==> config.mk <==
export PLATFORM = ihp-sg13g2
export DESIGN_NAME = cluster_evt_arbiter_flat
export DESIGN_NICKNAME = d
export VERILOG_FILES = /design/src/rtl/cluster_evt_pkg.sv /design/src/rtl/cluster_evt_arbiter_if.sv /design/src/rtl/cluster_evt_fifo.sv /design/src/rtl/cluster_evt_arbiter.sv /design/src/flat_wrapper.sv
export SDC_FILE = /design/constraint.sdc
export NUM_CORES = 1
export LEC_CHECK = 0
export ABC_AREA = 0
export BUFFER_PORTS_ARGS = -buffer_cell sg13g2_buf_2
export CORE_ASPECT_RATIO = 1.75
export CORE_MARGIN = 20
export CORE_UTILIZATION = 53
export CTS_CLUSTER_DIAMETER = 120
export DETAILED_ROUTE_END_ITERATION = 8
export PLACE_DENSITY = 0.82
export SYNTH_ARGS = -nofsm -noshare
export SYNTH_HDL_FRONTEND = slang
export SYNTH_SLANG_ARGS = --single-unit
==> constraint.sdc <==
create_clock -name clk_i -period 1.64 [get_ports clk_i]
set_clock_uncertainty 0.2 [all_clocks]
set_input_delay 0.164 -clock clk_i [delete_from_list [all_inputs] [get_ports clk_i]]
set_output_delay 0.164 -clock clk_i [all_outputs]
set_load 0.01 [all_outputs]
==> src/rtl/cluster_evt_pkg.sv <==
// Shared types and constants for the SoC-to-cluster event concentrator.
package cluster_evt_pkg;

  localparam int unsigned EVT_WIDTH_DEF = 8;

  typedef logic [EVT_WIDTH_DEF-1:0] evt_t;

  localparam logic EVT_ARB_RR   = 1'b0;
  localparam logic EVT_ARB_PRIO = 1'b1;

  // Width of a channel index; never narrower than one bit.
  function automatic int unsigned ch_idx_w(input int unsigned n);
    return (n <= 32'd2) ? 32'd1 : $clog2(n);
  endfunction

endpackage

==> src/rtl/cluster_evt_arbiter_if.sv <==
// Bus bundle between event sources/sink and the event concentrator.
interface cluster_evt_arbiter_if
  import cluster_evt_pkg::*;
#(
  parameter int unsigned N_CH       = 4,
  parameter int unsigned EVNT_WIDTH = 8,
  parameter int unsigned CNT_WIDTH  = 8
);
  localparam int unsigned CH_W = ch_idx_w(N_CH);

  logic                         mode_i;
  logic                         drop_en_i;
  logic [N_CH-1:0]              evt_valid_i;
  logic [N_CH*EVNT_WIDTH-1:0]   evt_data_i;
  logic [N_CH-1:0]              evt_ready_o;
  logic                         evt_valid_o;
  logic [EVNT_WIDTH-1:0]        evt_data_o;
  logic [CH_W-1:0]              evt_ch_o;
  logic                         evt_ready_i;
  logic [N_CH-1:0]              overflow_o;
  logic [N_CH-1:0]              overflow_clr_i;
  logic [N_CH*CNT_WIDTH-1:0]    drop_cnt_o;
  logic                         empty_o;

  modport master (
    output mode_i, drop_en_i, evt_valid_i, evt_data_i, evt_ready_i, overflow_clr_i,
    input  evt_ready_o, evt_valid_o, evt_data_o, evt_ch_o, overflow_o, drop_cnt_o, empty_o
  );

  modport slave (
    input  mode_i, drop_en_i, evt_valid_i, evt_data_i, evt_ready_i, overflow_clr_i,
    output evt_ready_o, evt_valid_o, evt_data_o, evt_ch_o, overflow_o, drop_cnt_o, empty_o
  );

endinterface

==> src/rtl/cluster_evt_fifo.sv <==
// Single-channel synchronous FIFO; pointers carry an extra wrap bit to tell full from empty.
module cluster_evt_fifo #(
  parameter int unsigned WIDTH     = 8,
  parameter int unsigned LOG_DEPTH = 2
) (
  input  logic             clk,
  input  logic             rst_n,
  input  logic             push,
  input  logic             pop,
  input  logic [WIDTH-1:0] wr_data,
  output logic [WIDTH-1:0] rd_data,
  output logic             full,
  output logic             empty
);
  localparam int unsigned DEPTH = 2 ** LOG_DEPTH;

  logic [WIDTH-1:0]   mem_r [DEPTH];
  logic [LOG_DEPTH:0] wr_ptr_r;
  logic [LOG_DEPTH:0] rd_ptr_r;
  logic               push_ok_s;
  logic               pop_ok_s;

  assign empty     = (wr_ptr_r == rd_ptr_r);
  assign full      = (wr_ptr_r[LOG_DEPTH] != rd_ptr_r[LOG_DEPTH]) &&
                     (wr_ptr_r[LOG_DEPTH-1:0] == rd_ptr_r[LOG_DEPTH-1:0]);
  assign push_ok_s = push & ~full;
  assign pop_ok_s  = pop & ~empty;
  assign rd_data   = mem_r[rd_ptr_r[LOG_DEPTH-1:0]];

  // Pointer update
  always_ff @(posedge clk or negedge rst_n) begin
    if (!rst_n) begin
      wr_ptr_r <= '0;
      rd_ptr_r <= '0;
    end else begin
      if (push_ok_s) begin
        wr_ptr_r <= wr_ptr_r + (LOG_DEPTH+1)'(1);
      end
      if (pop_ok_s) begin
        rd_ptr_r <= rd_ptr_r + (LOG_DEPTH+1)'(1);
      end
    end
  end

  // Storage write; contents are don't-care until the pointers cover them
  always_ff @(posedge clk) begin
    if (push_ok_s) begin
      mem_r[wr_ptr_r[LOG_DEPTH-1:0]] <= wr_data;
    end
  end

endmodule

==> src/rtl/cluster_evt_arbiter.sv <==
// Per-channel event FIFOs arbitrated (round robin or fixed priority) into one registered output slot.
module cluster_evt_arbiter
  import cluster_evt_pkg::*;
#(
  parameter int unsigned N_CH       = 4,
  parameter int unsigned EVNT_WIDTH = 8,
  parameter int unsigned LOG_DEPTH  = 2,
  parameter int unsigned CNT_WIDTH  = 8
) (
  input  logic                 clk_i,
  input  logic                 rst_ni,
  cluster_evt_arbiter_if.slave bus
);
  localparam int unsigned CH_W = ch_idx_w(N_CH);

  logic [N_CH-1:0]            full_s;
  logic [N_CH-1:0]            empty_s;
  logic [N_CH-1:0]            push_s;
  logic [N_CH-1:0]            pop_s;
  logic [N_CH-1:0]            drop_s;
  logic [EVNT_WIDTH-1:0]      fifo_rd_s [N_CH];
  logic [CH_W-1:0]            base_s;
  logic [CH_W-1:0]            win_s;
  logic [CH_W-1:0]            rr_next_s;
  logic                       win_found_s;
  logic                       load_s;
  logic [N_CH*CNT_WIDTH-1:0]  drop_cnt_flat_s;

  logic                       slot_valid_r;
  logic [EVNT_WIDTH-1:0]      slot_data_r;
  logic [CH_W-1:0]            slot_ch_r;
  logic [CH_W-1:0]            rr_ptr_r;
  logic [N_CH-1:0]            overflow_r;
  logic [CNT_WIDTH-1:0]       drop_cnt_r [N_CH];

  for (genvar g = 0; g < N_CH; g++) begin : g_fifo
    cluster_evt_fifo #(
      .WIDTH     (EVNT_WIDTH),
      .LOG_DEPTH (LOG_DEPTH)
    ) u_fifo (
      .clk     (clk_i),
      .rst_n   (rst_ni),
      .push    (push_s[g]),
      .pop     (pop_s[g]),
      .wr_data (bus.evt_data_i[g*EVNT_WIDTH +: EVNT_WIDTH]),
      .rd_data (fifo_rd_s[g]),
      .full    (full_s[g]),
      .empty   (empty_s[g])
    );
  end

  // A full channel never accepts, even if it pops in the same cycle
  always_comb begin
    push_s = bus.evt_valid_i & ~full_s;
    if (bus.drop_en_i) begin
      drop_s = bus.evt_valid_i & full_s;
    end else begin
      drop_s = '0;
    end
  end

  assign bus.evt_ready_o = bus.drop_en_i ? {N_CH{1'b1}} : ~full_s;
  assign load_s          = ~slot_valid_r | bus.evt_ready_i;
  assign base_s          = (bus.mode_i == EVT_ARB_PRIO) ? '0 : rr_ptr_r;

  // Search non-empty FIFOs starting at base_s, wrapping modulo N_CH
  always_comb begin : arb_search
    logic [CH_W:0] idx_v;
    win_s       = '0;
    win_found_s = 1'b0;
    for (int k = 0; k < N_CH; k++) begin
      idx_v = {1'b0, base_s} + (CH_W+1)'(k);
      if (idx_v >= (CH_W+1)'(N_CH)) begin
        idx_v = idx_v - (CH_W+1)'(N_CH);
      end else begin
        idx_v = idx_v;
      end
      if (!win_found_s && !empty_s[idx_v[CH_W-1:0]]) begin
        win_found_s = 1'b1;
        win_s       = idx_v[CH_W-1:0];
      end else begin
        win_found_s = win_found_s;
      end
    end
  end

  assign pop_s     = (load_s && win_found_s) ? (N_CH'(1) << win_s) : '0;
  assign rr_next_s = (win_s == CH_W'(N_CH-1)) ? '0 : win_s + CH_W'(1);

  // Output slot and round-robin pointer
  always_ff @(posedge clk_i or negedge rst_ni) begin
    if (!rst_ni) begin
      slot_valid_r <= 1'b0;
      slot_data_r  <= '0;
      slot_ch_r    <= '0;
      rr_ptr_r     <= '0;
    end else if (load_s) begin
      slot_valid_r <= win_found_s;
      if (win_found_s) begin
        slot_data_r <= fifo_rd_s[win_s];
        slot_ch_r   <= win_s;
        if (bus.mode_i == EVT_ARB_RR) begin
          rr_ptr_r <= rr_next_s;
        end
      end
    end
  end

  // Sticky overflow (set beats clear) and saturating drop counters
  always_ff @(posedge clk_i or negedge rst_ni) begin
    if (!rst_ni) begin
      overflow_r <= '0;
      for (int i = 0; i < N_CH; i++) begin
        drop_cnt_r[i] <= '0;
      end
    end else begin
      overflow_r <= (overflow_r & ~bus.overflow_clr_i) | drop_s;
      for (int i = 0; i < N_CH; i++) begin
        if (drop_s[i] && (drop_cnt_r[i] != {CNT_WIDTH{1'b1}})) begin
          drop_cnt_r[i] <= drop_cnt_r[i] + CNT_WIDTH'(1);
        end
      end
    end
  end

  // Flatten counters onto the bus
  always_comb begin
    drop_cnt_flat_s = '0;
    for (int i = 0; i < N_CH; i++) begin
      drop_cnt_flat_s[i*CNT_WIDTH +: CNT_WIDTH] = drop_cnt_r[i];
    end
  end

  assign bus.evt_valid_o = slot_valid_r;
  assign bus.evt_data_o  = slot_data_r;
  assign bus.evt_ch_o    = slot_ch_r;
  assign bus.overflow_o  = overflow_r;
  assign bus.drop_cnt_o  = drop_cnt_flat_s;
  assign bus.empty_o     = (&empty_s) & ~slot_valid_r;

endmodule

==> src/flat_wrapper.sv <==
// flat-port wrapper written by rule: the top's interface ports become plain ports
module cluster_evt_arbiter_flat import cluster_evt_pkg::*;
#(
  parameter int unsigned N_CH       = 4,
  parameter int unsigned EVNT_WIDTH = 8,
  parameter int unsigned LOG_DEPTH  = 2,
  parameter int unsigned CNT_WIDTH  = 8
)
  (clk_i, rst_ni, bus_mode_i, bus_drop_en_i, bus_evt_valid_i, bus_evt_data_i, bus_evt_ready_i, bus_overflow_clr_i, bus_evt_ready_o, bus_evt_valid_o, bus_evt_data_o, bus_evt_ch_o, bus_overflow_o, bus_drop_cnt_o, bus_empty_o);
  cluster_evt_arbiter_if #(.N_CH(N_CH), .EVNT_WIDTH(EVNT_WIDTH), .CNT_WIDTH(CNT_WIDTH)) bus_i ();
  input  logic clk_i;
  input  logic rst_ni;
  input wire logic [$bits(bus_i.mode_i)-1:0] bus_mode_i;
  input wire logic [$bits(bus_i.drop_en_i)-1:0] bus_drop_en_i;
  input wire logic [$bits(bus_i.evt_valid_i)-1:0] bus_evt_valid_i;
  input wire logic [$bits(bus_i.evt_data_i)-1:0] bus_evt_data_i;
  input wire logic [$bits(bus_i.evt_ready_i)-1:0] bus_evt_ready_i;
  input wire logic [$bits(bus_i.overflow_clr_i)-1:0] bus_overflow_clr_i;
  output wire logic [$bits(bus_i.evt_ready_o)-1:0] bus_evt_ready_o;
  output wire logic [$bits(bus_i.evt_valid_o)-1:0] bus_evt_valid_o;
  output wire logic [$bits(bus_i.evt_data_o)-1:0] bus_evt_data_o;
  output wire logic [$bits(bus_i.evt_ch_o)-1:0] bus_evt_ch_o;
  output wire logic [$bits(bus_i.overflow_o)-1:0] bus_overflow_o;
  output wire logic [$bits(bus_i.drop_cnt_o)-1:0] bus_drop_cnt_o;
  output wire logic [$bits(bus_i.empty_o)-1:0] bus_empty_o;
  assign bus_i.mode_i = bus_mode_i;
  assign bus_i.drop_en_i = bus_drop_en_i;
  assign bus_i.evt_valid_i = bus_evt_valid_i;
  assign bus_i.evt_data_i = bus_evt_data_i;
  assign bus_i.evt_ready_i = bus_evt_ready_i;
  assign bus_i.overflow_clr_i = bus_overflow_clr_i;
  assign bus_evt_ready_o = bus_i.evt_ready_o;
  assign bus_evt_valid_o = bus_i.evt_valid_o;
  assign bus_evt_data_o = bus_i.evt_data_o;
  assign bus_evt_ch_o = bus_i.evt_ch_o;
  assign bus_overflow_o = bus_i.overflow_o;
  assign bus_drop_cnt_o = bus_i.drop_cnt_o;
  assign bus_empty_o = bus_i.empty_o;
  cluster_evt_arbiter #(.N_CH(N_CH), .EVNT_WIDTH(EVNT_WIDTH), .LOG_DEPTH(LOG_DEPTH), .CNT_WIDTH(CNT_WIDTH)) u_core (.clk_i(clk_i), .rst_ni(rst_ni), .bus(bus_i));
endmodule
==> run summary, run 1 <==
The via density per instance is ~5.7. The data required time at the worst endpoint is between 1500 and 2000 ps. The relative max-transition margin is 0.829.

The number of optimization iterations in the first detailed-route pass came out at 4. The number of register bits inferred by synthesis is 201. The final critical delay including setup and external delays is 1790 ps.

The design received a total of 0 well taps at floorplan. The worst hold path belongs to the class input pin to flop. The source-to-sink clock delay at the later pin of the worst-skew pair is 290 ps. The timing-limited maximum frequency is approximately 0.56 GHz. The routability congestion estimate came out at approximately 0.52. In this design, the stage delay of the slowest critical-path cell is 200 ps. The dominant synthesized flop cell is sg13g2_dfrbpq_1. The yosys synthesis warning count is 1. The total setup violations reported at the end of the flow came out at 21. The finished layout holds 1061 standard cells, fillers aside. The category of the critical setup timing path is flop to flop.

The unique cell type count in the Yosys netlist came out at 30. The DRC marker count from the first detailed-route iteration is 195. The highest net fanout along the worst path is 8.

The overall die width came out at 175 um. The total clock buffers created by CTS is 31. The critical path goes through xnor2_1 > and3_1 > a221oi_1 > or3_1 > a221oi_1 > buf_8 > and3_2 > buf_1 > nand2_2 > xnor2_1. The share of synthesized area in the top cell type comes to 0.581. The count of endpoints failing hold in the final timing report was 0. The placed instances occupy a cell area of 19000 sq um. The number of inserted diodes is 0.

The largest area contributor in the synthesized netlist is sg13g2_dfrbpq_1. The overall die area is around 48000 sq um. The cell area after synthesis came out at 17000 sq um. The mean instance size in the synthesized netlist came out at 24.5 sq um.

After synthesis, the most frequently instantiated cells are sg13g2_dfrbpq_1 (201), sg13g2_mux2_1 (139), sg13g2_xnor2_1 (47). The total wire length is 30100 um. The initial antenna violation count is 0. The synthesis-to-finish area growth is 26.8%.

The capturing element type of the critical path is a flop. The maximum count of clock buffers along a single path came out at 3. In the global route stage, overall resource usage came out at 0.0814. The instance count of the mapped netlist is 692.

The vertical extent of the die came out at 277 um. Setup repair after global routing could not meet its margin everywhere. TritonCTS built the clock tree. The via count of the first global-routing pass was between 6k and 7k.

The most common cell in the synthesized netlist is sg13g2_dfrbpq_1. The level count of the clock H-tree came out at 2. Across all setup checks in the final design, the least slack found is -147 ps. The peak supply drop came out at 11800 uV. The initial core utilization is 0.545.

Of the cells placed in the final design, the portion with a size suffix greater than 1 is 0.185. The average wire length per cell after detail routing is between 20 and 30 um. The kind of start point of the critical path is a flop. The detailed-route DRC error count is 0. The sequential element share of the synthesized area came out at 0.581. The total number of nets in the final design is 1104. The slew of the pin with the lowest slew margin is 428 ps.

The max-fanout violation count is 0. The post-route standard cell area excluding fillers is about 21000 sq um. The max-slew violation count is 0. The core region is 31100 sq um. The post-detailed-route count of antenna-violating nets came out at 0.

The clock-pin slew on the worst setup and hold paths is roughly 30 ps. The number of max-capacitance violations reported came out at 0. The standby leakage power came out at roughly 780 nW. The worst endpoint data arrival time came out at roughly 1800 ps. The count of vias placed by the detailed router is between 6k and 7k. The largest net degree at the start of global routing is 9.

Of the available clock period, the critical path in the final layout requires 1.09. The total placed cells including tap cells is 966. After synthesis, the cell types taking the most area are sg13g2_dfrbpq_1 (58%), sg13g2_mux2_1 (15%), sg13g2_mux4_1 (8.1%). The CTS sink count came out at ~200. The first global-routing pass estimated approximately 45000 um of wire. The checks that failed: setup timing. After floorplanning, the core was divided into 61 placement rows. The half-perimeter wire length after detailed placement is 22500 um. Pin placement for this block handled a little under 100 I/O pins.

The count of buffers added on input and output ports is 96. The run finished, with violations left. On the critical path, the stage with the largest delay is an instance of sg13g2_a221oi_1. The total overflow reported by the global router came out at 0. In this run the power density over the cells is 991 nW/um^2. The root buffer cell chosen for the clock tree is sg13g2_buf_8.
cell usage in the layout, fill, tap and decap left out, types with 3 or more instances in the layout:
cell type,n
sg13g2_nor2b_1,13
sg13g2_and2_2,3
sg13g2_inv_1,12
sg13g2_mux2_1,139
sg13g2_nor2_2,5
sg13g2_nand2_1,25
sg13g2_dlygate4sd3_1,44
sg13g2_mux4_1,36
sg13g2_xor2_1,14
sg13g2_o21ai_1,15
sg13g2_buf_16,29
sg13g2_buf_4,6
sg13g2_a21oi_1,15
sg13g2_buf_8,9
sg13g2_a221oi_1,3
sg13g2_nand2_2,7
sg13g2_nand3_1,32
sg13g2_buf_2,118
sg13g2_xnor2_1,47
sg13g2_dfrbpq_1,197
sg13g2_or2_2,3
sg13g2_a21o_1,4
sg13g2_nor2_1,20
sg13g2_a22oi_1,4
sg13g2_nand2b_1,14
sg13g2_and3_2,3
sg13g2_nor3_2,6
sg13g2_nor3_1,5
sg13g2_buf_1,86
sg13g2_nand3b_1,4
sg13g2_tiehi,128
sg13g2_dfrbpq_2,4
metal layers:
metal,vias up,wire length [um],GRT usage
Metal4,0,725,0
Metal1,3244,-,-
Metal3,77,11400,0.108
Metal5,-,0,0
Metal2,2767,18000,0.232
cells by family after synthesis:
logic type             share of synthesized area
flip-flops                                 0.581
multiplexers                               0.230
AND/OR/NAND/NOR                           0.0775
buffers and inverters                     0.0347
XOR/XNOR                                  0.0522
AO/OA/AOI/OAI                             0.0247
other                                   0.000428
metrics by stage:
| step | worst slack, ps | total power [W] | utilization | hold slack, ps | setup TNS (ps) |
|---|---|---|---|---|---|
| 2_1_floorplan | -75.6 | 0.0151 | - | 45.0 | -699 |
| 3_3_place_gp | -98.2 | 0.0166 | 0.612 | 81.2 | -1370 |
| 3_5_place_dp | -161 | 0.0168 | 0.612 | 81.6 | -2750 |
| 4_1_cts | -137 | 0.0212 | 0.685 | 33.2 | -2010 |
| 5_1_grt | -236 | 0.0222 | 0.691 | 81.0 | -4550 |
| 6_report | -147 | 0.0213 | 0.691 | 76.2 | -1860 |
where the power goes:
group | internal, W | switching, W | total (W)
sequential | 0.00969 | 0.000862 | 0.0106
combinational | 0.00386 | 0.00271 | 0.00657
clock | 0.00278 | 0.00140 | 0.00418
total | 0.0163 | 0.00498 | 0.0213
area by class of cell:
cell class                      instances  area, sq um
Sequential cell                       201         9850
Fill cell                            1295         9610
Multi-Input combinational cell        427         6600
Timing Repair Buffer                  259         2610
Clock buffer                           34         1430
Tie cell                              128          929
Inverter                               11         59.9
Clock inverter                          1         5.44
repair_timing:
item	in CTS	in global routing
setup endpoints to repair	50	89
hold buffers	45	0
endpoints found under the hold margin	144	0
pin swaps	9	31
setup buffers	6	9
resized for setup	10	39
flip-flops by register name (all words and copies together) (netlist names):
signal / count
u_core.bus.drop_cnt_o: 32
u_core.bus.evt_valid_o: 1
u_core.bus.overflow_o: 4
u_core.bus.evt_data_o: 8
u_core.bus.evt_ch_o: 2
u_core.rr_ptr_r: 2
u_core.g_fifo.u_fifo.mem_r: 128
u_core.g_fifo.u_fifo.rd_ptr_r: 12
u_core.g_fifo.u_fifo.wr_ptr_r: 12
worst max-delay path: cells and delay by family, from the launching register on:
kind	cells	cell delay (ps)
buf+inv	2	220
xor+xnor	2	220
compound gates	2	300
flops	1	190
simple gates	4	520
final timing paths:
kind / startpoint / to / slack [ps] / depth (start not counted)
worst max-delay path: u_core.g_fifo[0].u_fifo.rd_ptr_r[1] / u_core.g_fifo[0].u_fifo.rd_ptr_r[1] / -150 / 10
min in group asynchronous: rst_ni / u_core.bus.drop_cnt_o[17] / 260 / 2
worst max register to register: u_core.g_fifo[0].u_fifo.rd_ptr_r[1] / u_core.g_fifo[0].u_fifo.rd_ptr_r[1] / -150 / 10
worst min-delay path: bus_drop_en_i / u_core.bus.drop_cnt_o[16] / 80 / 4
max in group asynchronous: rst_ni / u_core.bus.overflow_o[0] / 440 / 4
worst min register to register: u_core.bus.drop_cnt_o[5] / u_core.bus.drop_cnt_o[5] / 90 / 1
(Power assumes the default switching activity.)
==> run 2, diff against run 1 <==
--- a/config.mk
+++ b/config.mk
@@ -5,7 +5,6 @@
 export SDC_FILE = /design/constraint.sdc
 export NUM_CORES = 1
 export LEC_CHECK = 0
-export ABC_AREA = 0
 export BUFFER_PORTS_ARGS = -buffer_cell sg13g2_buf_2
 export CORE_ASPECT_RATIO = 1.75
 export CORE_MARGIN = 20
==> constraint.sdc (replaced) <==
create_clock -name clk_i -period 1.4 [get_ports clk_i]
set_clock_uncertainty 0.2 [all_clocks]
set_input_delay 0.14 -clock clk_i [delete_from_list [all_inputs] [get_ports clk_i]]
set_output_delay 0.14 -clock clk_i [all_outputs]
set_load 0.01 [all_outputs]
==> run 2 against run 1 <==
  * The flow still finishes with violations (setup timing)
  * Largest power group unchanged
  * Largest cell class unchanged
  * Critical endpoint is now u_core.g_fifo[2].u_fifo.rd_ptr_r[2]
  * Routed wire length increased by 6.0%
  * Worst hold slack got worse by 51 ps
  * Register-to-register slack got worse by 250 ps
  * First-iteration DRC count increased by 87%
==> run summary, run 2 (same netlist as run 1, synthesis figures left out) <==
The final critical delay including setup and external delays is 1800 ps. The H-tree generated during clock tree synthesis spans 2 levels. The via density per instance came out at 5.80. The worst setup slack after layout came out at -397 ps. The internal power came out at roughly 0.02 W. The worst endpoint data arrival time is roughly 1800 ps.

The run finished, with violations left. The category of the critical setup timing path is flop to flop. The data required time at the worst endpoint came out at 1370 ps. The number of cells on the worst hold path came out at 5.

The kind of start point of the critical path is a flop. The maximum count of clock buffers along a single path came out at 3. The half-perimeter wire length after detailed placement came out at 22900 um. The number of cells traversed by the worst register-to-register path is 9. Compared with the post-synthesis result, the final layout area differs by 32.2%. The overall die area is 48500 sq um.

The count of vias placed by the detailed router came out at 6467. Of the total power, combinational logic draws 0.332. Headroom to the max-slew limit came out at 0.840. The number of rows in the core area is 61. The clock-pin slew on the worst setup and hold paths is 30 ps. TritonCTS built the clock tree. Leaving out fill and tap cells, the most frequent cells in the layout are sg13g2_dfrbpq_1 (185), sg13g2_mux2_1 (139), sg13g2_buf_2 (128), sg13g2_tiehi (128), sg13g2_buf_1 (111). In this run the cell area measured after placement is 19600 sq um.

The total overflow reported by the global router came out at 0. The share of final-layout standard cells stronger than drive strength 1 is 0.249. Timing analysis after detailed placement gives a worst setup slack of -381 ps. Routability-driven placement finished with a final weighted congestion of 0.531. The number of port buffers came out at 96. The timing-limited maximum frequency is 0.556 GHz. The launching point of the worst reg2reg path is u_core.g_fifo[3].u_fifo.rd_ptr_r[1]. The DRC marker count from the first detailed-route iteration came out at 365. The worst-case IR drop observed on VDD is 18300 uV. In this run the power spent charging and discharging nets is 0.00614 W. The kind of cell with the highest combined delay on the critical path is simple AND/OR/NAND/NOR gates.

STA classifies the critical path endpoint as a flop. The flip-flop count of the largest register, all copies and words added is 128. The total number of nets in the final design came out at 1158. The total wire length is 31900 um. The worst hold path belongs to the class input pin to flop.

The I/O pin count is between 90 and 100. Of the total power, the share spent switching nets is 0.237. The stage delay of the slowest cell on the critical path came out at 210 ps.

Of the total power, the clock network draws 0.189. The number of optimization iterations in the first detailed-route pass is 4. The max-slew violation count was 0. Along the worst path, the maximum fanout reaches 7. The share of the clock period used by the worst path came out at 1.28. The slew of the pin with the lowest slew margin is 402 ps. The first-pass GRT wire length came out at 47200 um. Hold is met by 25.0 ps.

The count of endpoints failing hold in the final timing report is 0. The startpoint identified for the worst hold timing path is bus_evt_valid_i[1]. The final reports fail on setup timing. The signal on the critical path passes through xnor2_1 > and3_2 > mux2_1 > a221oi_1 > a221oi_1 > buf_8 > and3_2 > nand3_1 > xnor2_1. Clock tree synthesis selected as its root buffer the cell sg13g2_buf_8. The number of well taps is 0. The ratio of total power to cell area is approximately 1200 nW/um^2. The number of inserted diodes is 0.

The endpoint of the worst-slack reg-to-reg timing path is u_core.g_fifo[2].u_fifo.rd_ptr_r[2]. The vertical extent of the die came out at approximately 280 um. After detailed routing, the number of remaining DRC violations is 0. The post-detailed-route count of antenna-violating nets is 0. The tool flagged a number of max-cap violations equal to 0. The total negative setup slack came out at -15930 ps.

The post-route standard cell area excluding fillers came out at 22400 sq um. The critical path's slowest cell is sg13g2_and3_2. The total setup violations reported at the end of the flow is 153. For this design the static power due to leakage is 751 nW. The total routing resource utilization after global routing is 0.0849. Setup repair after global routing could not meet its margin everywhere. The initial antenna violation count came out at 0. The placeable core region came out at 31100 sq um.

The proportion of power drawn by flip-flops and latches is 0.479. The worst reg-to-reg setup slack came out at -400 ps. The largest net degree at the start of global routing is 9. The number of fill cells is 1216. The initial core utilization is 0.545. The number of buffer and inverter instances along the worst setup path is 1. Counting the buffers created by CTS gives 31.

The source-to-sink clock delay at the later pin of the worst-skew pair is 300 ps. The CTS sink count is 201. The via count of the first global-routing pass came out at about 6.6k. The worst hold path terminates at u_core.g_fifo[1].u_fifo.wr_ptr_r[1]. The max-fanout violation count is 0. The overall die width came out at 175 um.

The most common cell after layout, fill and taps aside is sg13g2_dfrbpq_1. Dividing the detail-routed wire length by the instance count gives 28.6 um.
-- run 2: cell type report --
cell class,count,area (sq um),area share
tie,128,929,0.0414
clock buffer,34,1430,0.0639
timing repair buffer,313,3340,0.149
multi-input combinational,427,6770,0.302
inverter,11,59.9,0.00267
sequential,201,9880,0.441
clock inverter,1,5.44,0.000243
-- run 2: repair_timing --
action / 4_1_cts / 5_1_grt
resized for setup: 42 / 75
setup endpoints to repair: 156 / 186
endpoints found under the hold margin: 145 / 0
setup buffers: 19 / 36
hold buffers: 42 / 0
pin swaps: 35 / 49
-- run 2: worst reg2reg max path, stage delays in order, from the launching register on --
cell and delay, ps:
sg13g2_dfrbpq_1 190, sg13g2_xnor2_1 150, sg13g2_and3_2 210, sg13g2_mux2_1 110, sg13g2_a221oi_1 80, sg13g2_a221oi_1 210
sg13g2_buf_8 140, sg13g2_and3_2 160, sg13g2_nand3_1 110, sg13g2_xnor2_1 110
-- run 2: power groups by stage --
| stage | clock network, W | registers (W) | logic (W) |
|---|---|---|---|
| final | 0.00490 | 0.0124 | 0.00858 |
| after global routing | 0.00510 | 0.0126 | 0.00920 |
| after CTS | 0.00491 | 0.0124 | 0.00813 |
| after detailed placement | 0 | 0.0124 | 0.00777 |
| after global placement | 0 | 0.0123 | 0.00761 |
| after floorplan | 0 | 0.0121 | 0.00566 |
-- run 2: metal layers --
metal   share of wire  vias up  wire length, um  track usage
Metal5              0        -                0            0
Metal4          0.029        0              932     0.000464
Metal3           0.38      164            12000        0.112
Metal2           0.60     2947            19000        0.242
Metal1              -     3356                -            -
-- run 2: worst max-delay path by stage --
stage	start	endpoint	slack (ps)	depth (start not counted)
global route	u_core.g_fifo[3].u_fifo.rd_ptr_r[1]	u_core.g_fifo[2].u_fifo.rd_ptr_r[2]	-490	9
global placement	u_core.g_fifo[2].u_fifo.wr_ptr_r[0]	u_core.g_fifo[1].u_fifo.rd_ptr_r[2]	-350	10
detailed placement	u_core.g_fifo[2].u_fifo.wr_ptr_r[2]	u_core.g_fifo[1].u_fifo.rd_ptr_r[2]	-380	9
finish	u_core.g_fifo[3].u_fifo.rd_ptr_r[1]	u_core.g_fifo[2].u_fifo.rd_ptr_r[2]	-400	9
CTS	u_core.g_fifo[1].u_fifo.wr_ptr_r[2]	u_core.g_fifo[2].u_fifo.rd_ptr_r[2]	-340	9
floorplan	u_core.g_fifo[0].u_fifo.wr_ptr_r[0]	u_core.g_fifo[0].u_fifo.rd_ptr_r[2]	-320	11
-- run 2: through the flow --
step | cells | utilization | power, W
after CTS | 1100 | 0.708 | 0.0254
after global routing | 1115 | 0.721 | 0.0269
after global placement | 1006 | 0.630 | 0.0199
after detailed placement | 1006 | 0.630 | 0.0202
after floorplan | 819 | - | 0.0177
final | 1115 | 0.721 | 0.0259
==> run 3, diff against run 2 <==
--- a/config.mk
+++ b/config.mk
@@ -11,6 +11,7 @@
 export CORE_UTILIZATION = 53
 export CTS_CLUSTER_DIAMETER = 120
 export DETAILED_ROUTE_END_ITERATION = 8
+export GPL_TIMING_DRIVEN = 0
 export PLACE_DENSITY = 0.82
 export SYNTH_ARGS = -nofsm -noshare
 export SYNTH_HDL_FRONTEND = slang
==> run 3 against run 2 <==
  * The flow still finishes with violations (setup timing)
  * Sequential power hardly changed
  * Non-clock buffer count is 13 higher
  * Setup slack worse by 240 ps
  * Largest cell class unchanged
==> run summary, run 3 (same netlist as run 1, synthesis figures left out) <==
The flow ran to the end, but the final reports show violations. The checks that failed: setup timing. The clock-pin slew on the worst setup and hold paths is 30 ps.

The library cell used most frequently in the layout, excluding fill and tap cells, is sg13g2_dfrbpq_1. Dividing total power by cell area gives a power density of 1180 nW/um^2. Subtracting the final worst setup slack from the clock period gives between 2000 and 2500 ps. The average wire length per cell after detail routing is 30.8 um.

The overall die area came out at 48500 sq um. The post-place instance area came out at 19000 sq um. The number of well taps is 0. The flip-flop count of the largest register, all copies and words added is 128. The tree is rooted in a sg13g2_buf_8.

The worst pin sits at a relative slew slack of 0.842. The initial core utilization came out at 0.545. The kind of start point of the critical path is a flop. The number of rows in the core area came out at 61. The CTS sink count came out at 201. The clock tree from TritonCTS is done. The overall die width is 175 um.

The total setup violations reported at the end of the flow came out at 178. Data on the critical path arrives at its endpoint at 2000 ps. Once routing completed, OpenROAD measured the worst setup slack at -636 ps. The total clock buffers created by CTS is 31. The total routing resource utilization after global routing is 0.0852. The standby leakage power is 745 nW. The clock passes through at most 3 buffers. The number of standard cells in the final layout excluding fillers came out at approximately 1.1k. Summed over all failing endpoints, the final setup total negative slack is -28210 ps. The worst setup slack before clock tree synthesis is -697 ps.

The post-route standard cell area excluding fillers is between 20000 and 25000 sq um. The source-to-sink clock delay at the later pin of the worst-skew pair is 290 ps. The layout has 1145 filler cells. The count of endpoints failing hold in the final timing report is 0. In the final layout, the share of cells above drive strength 1 is 0.255.

The post-detailed-route count of antenna-violating nets is 0. The level count of the clock H-tree is 2. Including well taps, the total number of placed cells is approximately 940. The half-perimeter wire length after detailed placement came out at 22200 um. At the end of routability-driven placement, the weighted congestion stood at 0.520.

The vertical extent of the die came out at 277 um. STA classifies the critical path endpoint as a flop. The total area inside the core boundary comes to 31100 sq um. Across the VDD grid, the largest voltage drop is 13500 uV.

The multi-input combinational cells in the finished layout cover a total of 6800 sq um. The setup path with the least slack is of type flop to flop. The synthesis-to-finish area growth came out at 33.9%. The share of the clock period used by the worst path is 1.45.

The top cell types in the final layout, fill and taps aside, are sg13g2_dfrbpq_1 (182), sg13g2_mux2_1 (139), sg13g2_tiehi (128). Setup repair after global routing could not meet its margin everywhere. The max-fanout violation count came out at 0. The first TritonRoute pass finished after 4 iterations.

The number of inserted diodes came out at 0. The via count of the first global-routing pass came out at 6675. The number of max-capacitance violations reported came out at 0.

For the worst setup path, the data required time is 1360 ps. The largest net degree at the start of global routing is 9. The number of port buffers came out at 94. Global routing finished with a remaining overflow of 0. After detailed routing, the number of vias per cell comes to slightly below 6.

The final route contains 6671 vias. For this run, the top clock speed supported by timing is 0.491 GHz. In this run the worst path has a maximum fanout of 2. The slew of the pin with the lowest slew margin came out at 396 ps. The area taken by flip-flops and latches is 9880 sq um. The detailed-route DRC error count came out at 0.

The first global-routing pass estimated 47600 um of wire. The max-slew violation count is 0. The worst hold-check path type is input pin to flop. The first routing iteration left 383 violations.

The total number of nets in the final design came out at 1171. The total wire length came out at 34800 um. The I/O pin count is 97.

The initial antenna violation count came out at 0.
[run 3: cell count changes in the layout (fill, tap and decap cells not counted), moves of 4 or more]
| cell | change |
|---|---|
| sg13g2_buf_16 | +4 |
| sg13g2_buf_2 | -7 |
| sg13g2_a21oi_2 | +5 |
| sg13g2_a21oi_1 | -5 |
| sg13g2_buf_1 | +14 |
[run 3: cell type report]
type                            instances  share of cell area
Tie cell                              128              0.0409
Buffer                                 30              0.0185
Sequential cell                       201               0.435
Inverter                               11             0.00264
Timing Repair Buffer                  296               0.140
Multi-Input combinational cell        427               0.300
Clock inverter                          1            0.000240
Clock buffer                           34              0.0631
[run 3: worst paths after layout]
path | from | endpoint | slack, ps | cells after the start
max | u_core.g_fifo[0].u_fifo.wr_ptr_r[2] | u_core.g_fifo[0].u_fifo.wr_ptr_r[2] | -640 | 21
min | bus_mode_i | u_core.rr_ptr_r[1] | 80 | 3
max reg2reg | u_core.g_fifo[0].u_fifo.wr_ptr_r[2] | u_core.g_fifo[0].u_fifo.wr_ptr_r[2] | -640 | 21
min reg2reg | u_core.g_fifo[3].u_fifo.rd_ptr_r[2] | u_core.g_fifo[3].u_fifo.rd_ptr_r[2] | 80 | 1
max in group asynchronous | rst_ni | u_core.bus.drop_cnt_o[6] | 320 | 5
min in group asynchronous | rst_ni | u_core.g_fifo[2].u_fifo.wr_ptr_r[1] | 140 | 3
[run 3: per-stage QoR]
step | utilization | hold slack (ps) | power [W]
after floorplan | - | 21.0 | 0.0177
after global placement | 0.605 | 74.6 | 0.0194
after detailed placement | 0.612 | 80.7 | 0.0197
after CTS | 0.711 | 15.7 | 0.0259
after global routing | 0.730 | 57.1 | 0.0277
final | 0.730 | 79.4 | 0.0268
[run 3: routing by layer]
layer,global-route usage,wire length (um),vias to the layer above
Metal5,0,0,-
Metal1,-,-,3392
Metal2,0.238,20200,3105
Metal3,0.115,13000,174
Metal4,0.00334,1620,0
[run 3: what timing repair did]
| item | CTS | global route |
|---|---|---|
| hold buffers | 41 | 0 |
| endpoints found under the setup margin | 184 | 195 |
| hold endpoints to repair | 144 | 0 |
| setup buffers | 74 | 134 |
| resized for setup | 111 | 70 |
| pin swaps | 42 | 53 |
[run 3: power breakdown]
| part | switching, W | internal, W | total, W |
|---|---|---|---|
| Sequential | 0.00105 | 0.0114 | 0.0125 |
| Clock | 0.00167 | 0.00325 | 0.00492 |
| Combinational | 0.00389 | 0.00551 | 0.00941 |
[run 3: worst max-delay path, stage by stage, from the launching register on]
cell             delay [ps]
sg13g2_dfrbpq_2         190
sg13g2_buf_1             70
sg13g2_buf_1             70
sg13g2_buf_1             80
sg13g2_buf_1             70
sg13g2_buf_1             60
sg13g2_buf_1             60
sg13g2_buf_1             60
sg13g2_buf_1             60
sg13g2_buf_1             60
sg13g2_buf_1             80
sg13g2_buf_1             80
sg13g2_buf_1             80
sg13g2_buf_1             80
sg13g2_buf_1             70
sg13g2_buf_1             70
sg13g2_buf_1             70
sg13g2_buf_1             70
sg13g2_buf_1             70
sg13g2_buf_1             80
sg13g2_buf_2             80
sg13g2_xnor2_1           90
